## src/rtl/alarm_clock_core.sv

```systemverilog
// alarm_clock_core: 24 h timekeeping with time/alarm setting, ring/snooze alarms, hourly chime and 12/24 h display.
module alarm_clock_core #(
  parameter int TICK_DIV   = 100000000,
  parameter int NUM_ALARMS = 2,
  parameter int RING_SECS  = 30,
  parameter int SNOOZE_MIN = 5
) (
  input  logic                  clk,
  input  logic                  rst,
  input  logic                  run,
  input  logic [2:0]            sel,
  input  logic                  h_inc,
  input  logic                  m_inc,
  input  logic [NUM_ALARMS-1:0] alarm_en,
  input  logic                  mode12,
  input  logic                  chime_en,
  input  logic                  snooze,
  input  logic                  stop,
  output logic [4:0]            hour,
  output logic [5:0]            minute,
  output logic [5:0]            second,
  output logic [4:0]            disp_hour,
  output logic [5:0]            disp_min,
  output logic [5:0]            disp_sec,
  output logic                  pm,
  output logic                  sec_tick,
  output logic                  chime,
  output logic                  ringing,
  output logic [2:0]            ring_id
);
  localparam int PW = $clog2(TICK_DIV);
  localparam int RW = $clog2(RING_SECS + 1);
  localparam int SNOOZE_TICKS = SNOOZE_MIN * 60;
  localparam int SW = $clog2(SNOOZE_TICKS + 1);
  typedef enum logic [1:0] {IDLE, RING, SNOOZE} state_t;
  state_t state, state_n;
  logic [PW-1:0] pcnt;
  logic [RW-1:0] rcnt, rcnt_n;
  logic [SW-1:0] scnt, scnt_n;
  logic [2:0] rid_n, sel_v, hit_id;
  logic [4:0] al_h [NUM_ALARMS];
  logic [5:0] al_m [NUM_ALARMS];
  logic [4:0] nh, sh;
  logic [5:0] nm, ns, sm, ss;
  logic time_edit, adv, s_wrap, m_wrap, hit, match, en_cur;
  assign sec_tick  = pcnt == PW'(TICK_DIV - 1);
  assign sel_v     = sel > 3'(NUM_ALARMS) ? 3'd0 : sel;
  assign time_edit = sel_v == 3'd0 && (h_inc || m_inc);
  assign adv       = sec_tick && run && !time_edit;
  assign s_wrap    = second == 6'd59;
  assign m_wrap    = minute == 6'd59;
  assign ns        = s_wrap ? 6'd0 : second + 6'd1;
  assign nm        = s_wrap ? (m_wrap ? 6'd0 : minute + 6'd1) : minute;
  assign nh        = s_wrap && m_wrap ? (hour == 5'd23 ? 5'd0 : hour + 5'd1) : hour;
  assign match     = adv && s_wrap && hit;
  assign en_cur    = |(alarm_en & (NUM_ALARMS'(1) << ring_id));
  assign ringing   = state == RING;
  always_ff @(posedge clk) begin
    if (rst) begin
      pcnt <= '0;
      {hour, minute, second} <= '0;
      chime <= 1'b0;
    end else begin
      pcnt <= sec_tick ? '0 : pcnt + 1'b1;
      chime <= adv && chime_en && nm == 6'd0 && ns == 6'd0;
      if (time_edit) begin
        if (h_inc) hour <= hour == 5'd23 ? 5'd0 : hour + 5'd1;
        if (m_inc) begin
          minute <= m_wrap ? 6'd0 : minute + 6'd1;
          second <= 6'd0;
        end
      end else if (adv) begin
        {hour, minute, second} <= {nh, nm, ns};
      end
    end
  end
  always_ff @(posedge clk) begin
    for (int i = 0; i < NUM_ALARMS; i++) begin
      if (rst) begin
        al_h[i] <= 5'd0;
        al_m[i] <= 6'd0;
      end else if (sel_v == 3'(i + 1)) begin
        if (h_inc) al_h[i] <= al_h[i] == 5'd23 ? 5'd0 : al_h[i] + 5'd1;
        if (m_inc) al_m[i] <= al_m[i] == 6'd59 ? 6'd0 : al_m[i] + 6'd1;
      end
    end
  end
  // Descending scan so the lowest matching index is the one left standing.
  always_comb begin
    hit = 1'b0;
    hit_id = 3'd0;
    for (int i = NUM_ALARMS - 1; i >= 0; i--)
      if (alarm_en[i] && al_h[i] == nh && al_m[i] == nm) begin
        hit = 1'b1;
        hit_id = 3'(i);
      end
  end
  always_comb begin
    sh = hour;
    sm = minute;
    ss = second;
    for (int i = 0; i < NUM_ALARMS; i++)
      if (sel_v == 3'(i + 1)) begin
        sh = al_h[i];
        sm = al_m[i];
        ss = 6'd0;
      end
  end
  always_ff @(posedge clk) begin
    if (rst) begin
      {disp_hour, disp_min, disp_sec, pm} <= '0;
    end else begin
      disp_hour <= !mode12 ? sh : sh == 5'd0 ? 5'd12 : sh > 5'd12 ? sh - 5'd12 : sh;
      disp_min  <= sm;
      disp_sec  <= ss;
      pm        <= sh >= 5'd12;
    end
  end
  always_ff @(posedge clk) begin
    if (rst) begin
      state <= IDLE;
      ring_id <= 3'd0;
      rcnt <= '0;
      scnt <= '0;
    end else begin
      state <= state_n;
      ring_id <= rid_n;
      rcnt <= rcnt_n;
      scnt <= scnt_n;
    end
  end
  always_comb begin
    state_n = state;
    rid_n = ring_id;
    rcnt_n = rcnt;
    scnt_n = scnt;
    case (state)
      IDLE:
        if (match) begin
          state_n = RING;
          rid_n = hit_id;
          rcnt_n = '0;
        end
      RING:
        if (stop || !en_cur) state_n = IDLE;
        else if (snooze) begin
          state_n = SNOOZE;
          scnt_n = SW'(SNOOZE_TICKS);
        end else if (sec_tick) begin
          state_n = rcnt == RW'(RING_SECS - 1) ? IDLE : RING;
          rcnt_n = rcnt + 1'b1;
        end
      SNOOZE:
        if (stop || !en_cur) state_n = IDLE;
        else if (sec_tick) begin
          scnt_n = scnt - 1'b1;
          if (scnt == SW'(1)) begin
            state_n = RING;
            rcnt_n = '0;
          end
        end
      default: state_n = IDLE;
    endcase
    if (state_n == IDLE) rid_n = 3'd0;
  end
endmodule

```

## config.mk

```make
export PLATFORM = asap7
export DESIGN_NAME = alarm_clock_core
export DESIGN_NICKNAME = d
export VERILOG_FILES = /design/src/rtl/alarm_clock_core.sv
export SDC_FILE = /design/constraint.sdc
export NUM_CORES = 1
export LEC_CHECK = 0
export ABC_AREA = 1
export BUFFER_PORTS_ARGS = -buffer_cell BUFx2_ASAP7_75t_R
export CAP_MARGIN = 30
export CORE_AREA = 1 1 16.5 16.7
export CORNER = BC
export CTS_CLUSTER_SIZE = 10
export DETAILED_ROUTE_END_ITERATION = 10
export DIE_AREA = 0 0 17.5 17.7
export SYNTH_ARGS = -nofsm -noshare
export SYNTH_HDL_FRONTEND = slang
export SYNTH_SLANG_ARGS = --single-unit
```

## constraint.sdc

```tcl
# times in ps, capacitances in fF
create_clock -name clk -period 360 [get_ports clk]
set_input_delay 36 -clock clk [delete_from_list [all_inputs] [get_ports clk]]
set_output_delay 36 -clock clk [all_outputs]
set_load 5 [all_outputs]
```

======== After elaboration in Yosys (flattened, before gate mapping) ========
Memory sizes are Yosys's and may differ from the RTL's.
Index checks and enable logic that the tools add are counted.
Widths: inputs -> output; s select.
operators by class
  add/sub/neg operators ................... 11
  order comparisons ....................... 3
  equal/unequal tests ..................... 28
  shift operators ......................... 1
  mux-type cells .......................... 72
  bitwise logic cells ..................... 5
  reduce and logical (&&, ||, !) cells .... 35
operators by type and width
  kind                   count
  $mux 5                 21
  $mux 6                 15
  $mux 9                 4
  $add 27x1->27 const B  1
  $eq 27x27->1 const B   1
  $add 6x1->6 const B    4
  $eq 6x6->1 const B     4
  $add 5x1->5 const B    4
  $eq 5x5->1 const B     4
  $mux 1                 20
  $ne 2x2->1 const B     10
  $pmux 9 s2             1
  $pmux 5 s3             1
  $mux 2                 7
  $logic_and 1x1->1      13
  $eq 6x6->1             2
  $logic_not 6->1        2
  $eq 5x5->1             2
  $eq 9x1->1 const B     1
  $sub 9x1->9 const B    1
  $reduce_and 8->1       1
  $mux 3                 2
  $pmux 2 s3             1
  $reduce_and 2->1       3
  21 further kinds       30
word-level totals
  flip-flop bits (word level) ............. 82
  bits in writable memories ............... 22
  input port bits ......................... 14
  output and inout bits ................... 41
  memories kept ........................... 2
memories
  memory  words  bits a word  rd ports  clocked after memory_dff  wr ports  line  source
  al_m    2      6            2         0                         2         42    logic [5:0] al_m [NUM_ALARMS];
  al_h    2      5            2         0                         2         41    logic [4:0] al_h [NUM_ALARMS];

======== Longest topological paths before layout ========
Gate-level depths: netlist of the first run.
  word-level depth ........................ 13
  mapped depth ............................ 17
  depth with buffers taken out ............ 16

======== Worst setup path after synthesis of the first run ========
No wires, ideal clock.
  kind .................................... register -> register
  from .................................... reg second[2]
  to ...................................... reg rcnt[1]
  library setup time ...................... 15.4 ps
  data arrival time ....................... 279.9 ps
  setup slack ............................. 64.7 ps
  stages on the path, launching flop included .. 16
  path buffers ............................ 1
  path through ............................ DFFHQNx1 INVx3 NOR3x2 NAND2x2 BUFx6f OAI21x1 NAND2x1 NOR2x1 OAI21x1 NOR2x1 NAND2x1 NOR2x1 OAI21x1 AOI21x1 AND2x4 NOR2x2
on the way
  cells in the longest elaborated chain, start to end .. 11
  elaborated cells on any way between the ends .. 18
RTL lines
  item                             line  source
  start: declaration               21    output logic [5:0] second,
  start signal: assignment         73    {hour, minute, second} <= {nh, nm, ns};
  $eq 6x6->1 (*)                   50    assign s_wrap = second == 6'd59;
  $logic_and 1x1->1                54    assign nh = s_wrap && m_wrap ? (hour == 5'd23 ? 5'd0 : hour + 5'd1) : hour;
  $mux 5                           54
  $eq 5x5->1                       93    if (alarm_en[i] && al_h[i] == nh && al_m[i] == nm) begin
  $logic_and 1x1->1 (2 in series)  93
  $mux 1 (2 in series)             93
  $logic_and 1x1->1 (*)            55    assign match = adv && s_wrap && hit;
  $ne 2x2->1 (no line) (*)         -
  $reduce_and 8->1 (no line) (*)   -
  end signal: assignment           128   rcnt <= rcnt_n;
  end: declaration                 38    logic [RW-1:0] rcnt, rcnt_n;
Mark *: on every way between the ends. The rest lies on a longest branch, timed or not.
A chain may end at the register's enable or synchronous reset.

======== Final worst setup path of the first run ========
  from .................................... reg second[5]
  to ...................................... reg rcnt[1]
The elaborated chain is that of the path after synthesis.

==> impl_results.md, run 1 <==
- Outcome: complete, no violations
- GRT busiest layer: M2
- Resize count post-CTS: 0
- Max frequency: 3.11 GHz
- Setup bufs post-CTS: 0
- Critical Path RT: 403 ps
- Part of the cycle the worst path needs: 89.4%
- Synth warnings: 1
- Hold/Removal Path Class: input port to register
- Placed standard-cell area: 111 um^2
- Critical path capture point type: register
- Die Footprint: 310 um^2
- Ys flop type: DFFHQNx1
- Die Height: 17.7 um
- Pleak: 70.1 nW
- Net switching power: 0.393 mW
- Most frequent cells in the layout: INVx1, NOR2x1, DFFHQNx1, NAND2x1
- DR WL M3: 942 um
- Diode count: 0
- Number of CTS-inserted buffers: 9
- Vias: 7442
- M3 usage: 15.3%
- Clock latency on the worst-skew pair: 52 ps
- Initial DRC count: 120
- Worst slew margin: 73.3%
- CTS root buf: BUFx4
- WS Path Type: register to register
- Max VDD drop: 0.00351 V
- Final Setup Violations: 0
- Largest fanout on the critical path: 9
- Post-DRT Antenna Nets: 0
- Io pins: 55
- WL M4: 159 um
- RSZ-0062 raised after global routing: no
- Final hold vios: 0
- Vias in the first global route: 6774
- DRC viols: 0
- TritonRoute pass-1 iters: 4
- Register area share after synthesis: 28.2%
- Final WL: 2080 um
- First-pass GRT wire length: 3330 um
- Setup slack after layout: 38.1 ps
- WP data arrival: 365 ps
- GR Util M2: 21.6%
- CTS tree: done
- Gate Count Post-Synth: 929
- Post-route cell area: 113 um^2
- Sum Neg Setup Slack: 0 ps
- Reg2Reg Setup Slack: 38 ps
- Final core utilization: 47.7%
- Fin. max-slew vios: 0
- HPWL after DPL: 1650 um
- Cell Pwr Density: 9640 mW/mm^2
- Row Count: 57
- M4 usage: 2.04%
- Synth Register Bits: 102
- Async set-or-reset flop fraction in the synthesized netlist: 0%
- Post-Syn Area: 106 um^2
- Via-per-instance ratio: 6.81
- # Max-Cap Violations: 0
- Most common cell after layout, fill and taps aside: INVx1
- Pre-CTS setup slack: 39.2 ps
- Clk slew on worst S/H paths: 23 ps
- Comb pwr share: 28.3%
- Net Sw Frac: 36.0%
- Mapped Avg Cell Area: 0.114 um^2
- Port-buffer cells: 52
- Clock power share: 25.2%
- Startpoint class of the critical path: register
- H-Tree Depth: 3
- Tmin final: 322 ps
- Share of layout cells above drive strength 1: 21.8%
- Aggregate global routing overflow: 0
- Library cells used by synthesis: 44
- Clock buffer depth: 2
- Internal Dissipation: 0.699 mW
- Nets: 989
- DRT M2 WL: 939 um
- Final Wtd Congestion: 0.572
- DR WL/cell: 1.90 um
- Core Region: 238 um^2
- Worst Tran Pin Value: 85.3 ps
- # clock sinks: 102
- Syn-to-layout area delta: 7.36%
- Overall fraction of global-route tracks in use: 8.27%
- Clk_skew: 4.87 ps
- Largest net degree at the start of global routing: 27
- Seq pwr share: 46.5%
- Die X: 17.5 um
- Starting Density: 44.4%
## path summary, 6_finish.rpt
path | start | endpoint | depth (start not counted)
worst min register to register | pcnt[14] | pcnt[14] | 1
worst max register to register | second[5] | rcnt[1] | 14
worst max-delay path | second[5] | rcnt[1] | 14
worst min-delay path | run | chime | 3
## state kept, by name, summed over array words and instances, names as in the netlist
name	count
ring_id	1
pcnt	27
state	2
pm	1
disp_sec	6
disp_hour	5
al_h	10
disp_min	6
al_m	12
chime	1
hour	5
scnt	9
minute	6
rcnt	5
second	6
## area by class of cell
cell class                 count  area, um^2
timing repair buffer          70        5.35
sequential                   102        29.7
clock inverter                 4       0.846
fill                        1290         124
tap                          114        3.32
multi-input combinational    630        65.3
tie                            2      0.0875
clock buffer                  11        1.47
inverter                     160        7.17
## cell usage after synthesis, types with 6 or more instances
master	number	area, um^2
OAI21x1	44	5.13
XOR2x2	14	2.25
AO21x1	64	5.60
NOR3x1	10	1.60
NAND2x2	11	1.60
AND3x1	65	5.69
NOR2x2	6	0.875
AND2x2	29	2.54
AOI21x1	65	7.58
DFFHQNx1	102	29.7
OA21x2	40	4.08
NOR2x1	116	10.1
NAND2x1	96	8.40
OR4x1	7	0.714
INVx1	152	6.65
BUFx2	24	1.75
NAND3x1	15	2.41
## stage by stage
stage / power (mW) / std cells / hold WS [ps]
floorplan: 0.794 / 930 / 35.1
global placement: 0.835 / 1077 / 36.1
detailed placement: 0.834 / 1077 / 36.7
CTS: 1.10 / 1093 / 7.77
global route: 1.13 / 1093 / 7.85
finish: 1.09 / 1093 / 9.63
## cell families after synthesis
group | count (synthesis) | synth area share [%]
AO/OA/AOI/OAI | 234 | 24.0
XOR/XNOR | 20 | 3.07
buffers and inverters | 196 | 9.89
flip-flops | 102 | 28.2
other | 1 | 0.0414
AND/OR/NAND/NOR | 376 | 34.8
## power groups by stage
stage	Sequential (mW)	Combinational [mW]	Clock, mW
after floorplan	0.501	0.292	0
after global placement	0.526	0.309	0
after detailed placement	0.526	0.308	0
after CTS	0.508	0.310	0.280
after global routing	0.511	0.324	0.290
final	0.508	0.309	0.275
## repair_timing
action / CTS / global route
hold buffers: 1 / 0
endpoints found under the hold margin: 1 / 0
endpoints found under the setup margin: 0 / 0
## worst max-delay path: stages (launching register included)
cell	delay, ps
DFFHQNx1	55
NOR3x1	31
NAND2x2	24
BUFx3	27
OAI21x1	19
NAND2x1	22
NOR2x1	11
OAI21x1	11
NOR2x1	9
NAND2x1	13
NOR2x1	12
OAI21x1	18
AOI21x1	24
AND2x4	24
NOR2x2	6
## metal layers
layer	part of all wire, %	vias to the layer above
M1	-	3071
M2	45	4010
M3	45	322
M4	7.7	39
M5	1.7	0
M6	0	0
M7	0	-
(Power assumes the default switching activity.)
==> inputs of run 2 (changes only) <==
--- a/config.mk
+++ b/config.mk
@@ -13,6 +13,7 @@
 export CTS_CLUSTER_SIZE = 10
 export DETAILED_ROUTE_END_ITERATION = 10
 export DIE_AREA = 0 0 17.5 17.7
+export GPL_TIMING_DRIVEN = 0
 export SYNTH_ARGS = -nofsm -noshare
 export SYNTH_HDL_FRONTEND = slang
 export SYNTH_SLANG_ARGS = --single-unit
==> impl_results.md, run 2 (synthesis gave the netlist of run 1 again) <==
- Io pins: 55 (unchanged)
- TritonRoute pass-1 iters: 4 (unchanged)
- WP data arrival: 372 ps (was 365 ps)
- Critical Path RT: 405 ps (was 403 ps)
- Vias in the first global route: 6888 (was 6774)
- Post-CTS Hold Buffers: 1 (unchanged)
- Clk_skew: 6.91 ps (was 4.87 ps)
- Die X: 17.5 um (unchanged)
- Pleak: 72.1 nW (was 70.1 nW)
- # clock sinks: 102 (unchanged)
- Cell Pwr Density: 9560 mW/mm^2 (was 9640 mW/mm^2)
- Number of flip-flops under the largest register name: 27 (unchanged)
- DRC viols: 0 (unchanged)
- Largest Register: pcnt (unchanged)
- Startpoint class of the critical path: register (unchanged)
- Overall fraction of global-route tracks in use: 8.62% (was 8.27%)
- Total power draw: 1.11 mW (was 1.09 mW)
- Post-DRT Antenna Nets: 0 (unchanged)
- Sum Neg Setup Slack: 0 ps (unchanged)
- Critical path capture point type: register (unchanged)
- Diode count: 0 (unchanged)
- Vias: 7568 (was 7442)
- Die Footprint: 310 um^2 (unchanged)
- Clock buffer depth: 2 (unchanged)
- Max frequency: 3.06 GHz (was 3.11 GHz)
- Outcome: complete, no violations (unchanged)
- Largest net degree at the start of global routing: 22 (was 27)
- HPWL after DPL: 1730 um (was 1650 um)
- Number of CTS-inserted buffers: 9 (unchanged)
- Max VDD drop: 0.00276 V (was 0.00351 V)
- # Max-Cap Violations: 0 (unchanged)
- Final hold vios: 0 (unchanged)
- Final WL: 2190 um (was 2080 um)
- WS Path Type: register to register (unchanged)
- Worst Tran Pin Value: 80.6 ps (was 85.3 ps)
- Worst slew margin: 74.8% (was 73.3%)
- Hold/Removal Path Class: input port to register (unchanged)
- Share of layout cells above drive strength 1: 23.2% (was 21.8%)
- Die Height: 17.7 um (unchanged)
- Starting Density: 44.4% (unchanged)
- Aggregate global routing overflow: 0 (unchanged)
- RSZ-0062 raised after global routing: no (unchanged)
- Clock latency on the worst-skew pair: 55 ps (was 52 ps)
- Row Count: 57 (unchanged)
- First-pass GRT wire length: 3450 um (was 3330 um)
- Nets: 1007 (was 989)
- Syn-to-layout area delta: 9.59% (was 7.36%)
- Fin. max-slew vios: 0 (unchanged)
- Via-per-instance ratio: 6.81 (about the same)
- Tmin final: 327 ps (was 322 ps)
- Setup bufs post-CTS: 0 (unchanged)
- Port-buffer cells: 51 (was 52)
- H-Tree Depth: 3 (unchanged)
- Initial DRC count: 105 (was 120)
- DR WL/cell: 1.97 um (was 1.90 um)
- CTS root buf: BUFx4 (unchanged)
- Most frequent cells in the layout: INVx1, NOR2x1, DFFHQNx1, NAND2x1, BUFx2 (was INVx1, NOR2x1, DFFHQNx1, NAND2x1)
- Final Wtd Congestion: 0.577 (was 0.572)
- Clk slew on worst S/H paths: 29 ps (was 23 ps)
- Largest fanout on the critical path: 6 (was 9)
- Most common cell after layout, fill and taps aside: INVx1 (unchanged)
- CTS tree: done (unchanged)
- Largest regs: pcnt x27, al_m x12, al_h x10 (unchanged)
- Final Setup Violations: 0 (unchanged)
- Part of the cycle the worst path needs: 90.9% (was 89.4%)
- Resize count post-CTS: 0 (unchanged)
- Core Region: 238 um^2 (unchanged)
## run 2: routing by layer
layer | GRT usage, % | vias up | wire (um)
M7 | 0 | - | 0
M2 | 23.0 | 4162 | 1020
M4 | 1.83 | 33 | 148
M1 | - | 3111 | -
M6 | 0 | 0 | 0
M5 | 1.44 | 0 | 32
M3 | 15.9 | 262 | 990
## run 2: worst paths after layout
kind | slack, ps | endpoint | cells after the start | start
max | 33 | rcnt[1] | 14 | second[5]
min | 8 | state[1] | 2 | rst
max reg2reg | 33 | rcnt[1] | 14 | second[5]
min reg2reg | 37 | pcnt[14] | 1 | pcnt[14]
## run 2: area by class of cell
type                       count  area, um^2
clock inverter                 7        2.04
multi-input combinational    630        65.3
buffer                        36        3.27
timing repair buffer          52        3.79
clock buffer                   9       0.919
fill                        1331         122
tie                            2      0.0875
inverter                     160        7.17
sequential                   102        29.7
tap                          114        3.32
## run 2: power breakdown
| part | internal [mW] | switching [mW] |
|---|---|---|
| Combinational | 0.128 | 0.213 |
| Sequential | 0.466 | 0.0225 |
| Clock | 0.0870 | 0.190 |
## run 2: worst max-delay path, cell delays in order (launching register included)
cell,delay (ps)
DFFHQNx1,57
NOR3x1,32
NAND2x2,26
NOR2x1,25
NAND2x1,23
NAND2x2,12
XOR2x1,22
NAND2x2,15
INVx2,6
NAND2x1,11
NOR2x1,12
OAI21x1,18
AOI21x1,24
AND2x4,24
NOR2x2,6
## run 2: metrics by stage
step / hold WS, ps / utilization [%] / instance area (um^2) / setup WS [ps] / instances
3_5_place_dp: 36.4 / 47.4 / 113 / 34.6 / 1095
2_1_floorplan: 35.1 / - / 106 / 64.7 / 930
5_1_grt: 6.26 / 48.7 / 116 / 25.2 / 1112
4_1_cts: 5.72 / 48.7 / 116 / 36.1 / 1112
3_3_place_gp: 36.1 / 47.4 / 113 / 34.4 / 1095
6_report: 7.92 / 48.7 / 116 / 32.8 / 1112
==> inputs of run 3 (changes only) <==
==> constraint.sdc (replaced) <==
# times in ps, capacitances in fF
create_clock -name clk -period 310 [get_ports clk]
set_input_delay 31 -clock clk [delete_from_list [all_inputs] [get_ports clk]]
set_output_delay 31 -clock clk [all_outputs]
set_load 5 [all_outputs]
==> impl_results.md, run 3 (synthesis gave the netlist of run 1 again) <==
- Cell Pwr Density: 10900 mW/mm^2 (was 9560 mW/mm^2)
- Port-buffer cells: 51 (unchanged)
- Max frequency: 3.36 GHz (was 3.06 GHz)
- WP data arrival: 341 ps (was 372 ps)
- # clock sinks: 102 (unchanged)
- Worst slew margin: 74.8% (about the same)
- DRC viols: 0 (unchanged)
- Delay-heaviest family, CP: simple AND/OR/NAND/NOR gates (unchanged)
- Hold/Removal Path Class: input port to register (unchanged)
- Final Wtd Congestion: 0.577 (unchanged)
- Setup slack after layout: 12.6 ps (was 32.8 ps)
- Outcome: complete, no violations (unchanged)
- Syn-to-layout area delta: 11.9% (was 9.59%)
- Post-DRT Antenna Nets: 0 (unchanged)
- Worst path bufs/invs: 3 (was 1)
- Nets: 1029 (was 1007)
- Share of layout cells above drive strength 1: 25.9% (was 23.2%)
- CP startpoint: second[1] (was second[5])
- Aggregate global routing overflow: 0 (unchanged)
- Hold_ws: 2.59 ps (was 7.92 ps)
- Via-per-instance ratio: 6.79 (was 6.81)
- Initial DRC count: 112 (was 105)
- Final Setup Violations: 0 (unchanged)
- Core Region: 238 um^2 (unchanged)
- Pre-CTS setup slack: -15.4 ps (was 34.6 ps)
- # Max-Cap Violations: 0 (unchanged)
- Worst Tran Pin Value: 80.6 ps (about the same)
- Die X: 17.5 um (unchanged)
- Largest Register: pcnt (unchanged)
- Overall fraction of global-route tracks in use: 8.67% (was 8.62%)
- Final hold vios: 0 (unchanged)
- CTS root buf: BUFx4 (unchanged)
- Die Height: 17.7 um (unchanged)
- Die Footprint: 310 um^2 (unchanged)
- Register area: 29.8 um^2 (was 29.7 um^2)
- CTS tree: done (unchanged)
- Worst Hold Launch: rst (unchanged)
- Vias: 7704 (was 7568)
- WS Path Type: register to register (unchanged)
- Clk_skew: 7.02 ps (was 6.91 ps)
- R2r startpoint: second[1] (was second[5])
- Max VDD drop: 0.00335 V (was 0.00276 V)
- Io pins: 55 (unchanged)
- Diode count: 0 (unchanged)
- Pleak: 75.5 nW (was 72.1 nW)
- DR WL/cell: 1.95 um (was 1.97 um)
- RSZ-0062 raised after global routing: no (unchanged)
- Largest regs: pcnt x27, al_m x12, al_h x10 (unchanged)
- Part of the cycle the worst path needs: 95.9% (was 90.9%)
- Area of the multi-input gates: 65.6 um^2 (was 65.3 um^2)
- Startpoint class of the critical path: register (unchanged)
- Clk slew on worst S/H paths: 29 ps (about the same)
- Cell mode on critical path: OAI21x1 (was NAND2x2)
- Largest net degree at the start of global routing: 22 (unchanged)
- Final-layout fill cell count: 1327 (was 1331)
- Final WL: 2210 um (was 2190 um)
- Slowest cell on the critical path: DFFHQNx2 (was DFFHQNx1)
- Most common cell after layout, fill and taps aside: INVx1 (unchanged)
- Tmin final: 297 ps (was 327 ps)
- Critical Path RT: 354 ps (was 405 ps)
- Reg2Reg Setup Slack: 13 ps (was 33 ps)
- Clock buffer depth: 2 (unchanged)
- TritonRoute pass-1 iters: 3 (was 4)
- Clock latency on the worst-skew pair: 55 ps (about the same)
- Number of CTS-inserted buffers: 9 (unchanged)
- Vias in the first global route: 6941 (was 6888)
- Critical path capture point type: register (unchanged)
- HPWL after DPL: 1730 um (unchanged)
- Number of flip-flops under the largest register name: 27 (unchanged)
- Starting Density: 44.4% (unchanged)
- Fin. max-slew vios: 0 (unchanged)
- Largest fanout on the critical path: 10 (was 6)
- First-pass GRT wire length: 3470 um (was 3450 um)
- Most frequent cells in the layout: INVx1, NOR2x1, NAND2x1, DFFHQNx1, BUFx2 (was INVx1, NOR2x1, DFFHQNx1, NAND2x1, BUFx2)
- Row Count: 57 (unchanged)
- CP peak stage delay: 58 ps (was 57 ps)
- CP Cell Sequence: NOR2x2, NAND2x2, NOR2x2, BUFx12f, OAI21x1, NAND2x1, XOR2x2, NAND2x2, INVx2, NAND2x1, NOR2x1, OAI21x1, AOI21x1, BUFx6f, OAI21x1, NOR2x1 (was NOR3x1, NAND2x2, NOR2x1, NAND2x1, NAND2x2, XOR2x1, NAND2x2, INVx2, NAND2x1, NOR2x1, OAI21x1, AOI21x1, AND2x4, NOR2x2)
- H-Tree Depth: 3 (unchanged)
[run 3: cell types whose count changed in the layout (fill, tap and decap cells not counted)]
cell / previous run / this run
NOR3x1: 10 / 9
DFFHQNx2: 0 / 7
DFFHQNx1: 102 / 95
NOR2x2: 6 / 8
NOR2x1: 116 / 114
NOR3x2: 2 / 3
BUFx3: 5 / 25
BUFx6f: 4 / 6
[run 3: power breakdown]
group / total [mW] / switching [mW] / internal [mW]
sequential: 0.567 / 0.0261 / 0.541
clock: 0.321 / 0.220 / 0.101
combinational: 0.399 / 0.248 / 0.151
[run 3: metrics by stage]
step | cell area [um^2] | std cells | setup TNS, ps | util (%) | total power [mW]
finish | 118 | 1134 | 0 | 49.7 | 1.29
global route | 118 | 1134 | 0 | 49.7 | 1.33
CTS | 116 | 1118 | 0 | 49.0 | 1.29
detailed placement | 113 | 1095 | -30.7 | 47.4 | 0.981
global placement | 113 | 1095 | -31.8 | 47.4 | 0.980
floorplan | 106 | 930 | 0 | - | 0.922
[run 3: layout make-up]
class                   count  area share [%]
well taps                 114            2.82
inverters                 160            6.08
plain buffers              36            2.77
multi-input cells         630            55.5
clock inverters             7            1.73
repair buffers             74            4.94
tie cells                   2          0.0741
clock buffers               9           0.778
flip-flops and latches    102            25.3
[run 3: path summary, 6_finish.rpt]
check	end	cells after the start
worst max-delay path	rcnt[3]	16
worst min register to register	pcnt[14]	1
worst max register to register	rcnt[3]	16
worst min-delay path	state[1]	2
[run 3: repair_timing]
item,in CTS,in global routing
hold buffers,1,0
setup buffers,6,16
setup endpoints to repair,1,5
pin swaps,1,9
hold endpoints to repair,1,0
resized for setup,7,3
[run 3: metal layers]
| layer | vias up | track usage [%] | wire [um] |
|---|---|---|---|
| M1 | 3152 | - | - |
| M2 | 4189 | 23.0 | 1020 |
| M3 | 327 | 16.1 | 1000 |
| M4 | 36 | 1.83 | 162 |
| M5 | 0 | 1.44 | 33 |
| M6 | 0 | 0 | 0 |
| M7 | - | 0 | 0 |
[run 3: worst reg2reg max path, stage delays in order, from the launching register on]
cell,delay [ps]
DFFHQNx2,58
NOR2x2,16
NAND2x2,15
NOR2x2,17
BUFx12f,20
OAI21x1,20
NAND2x1,14
XOR2x2,28
NAND2x2,8
INVx2,6
NAND2x1,9
NOR2x1,11
OAI21x1,12
AOI21x1,21
BUFx6f,18
OAI21x1,8
NOR2x1,9
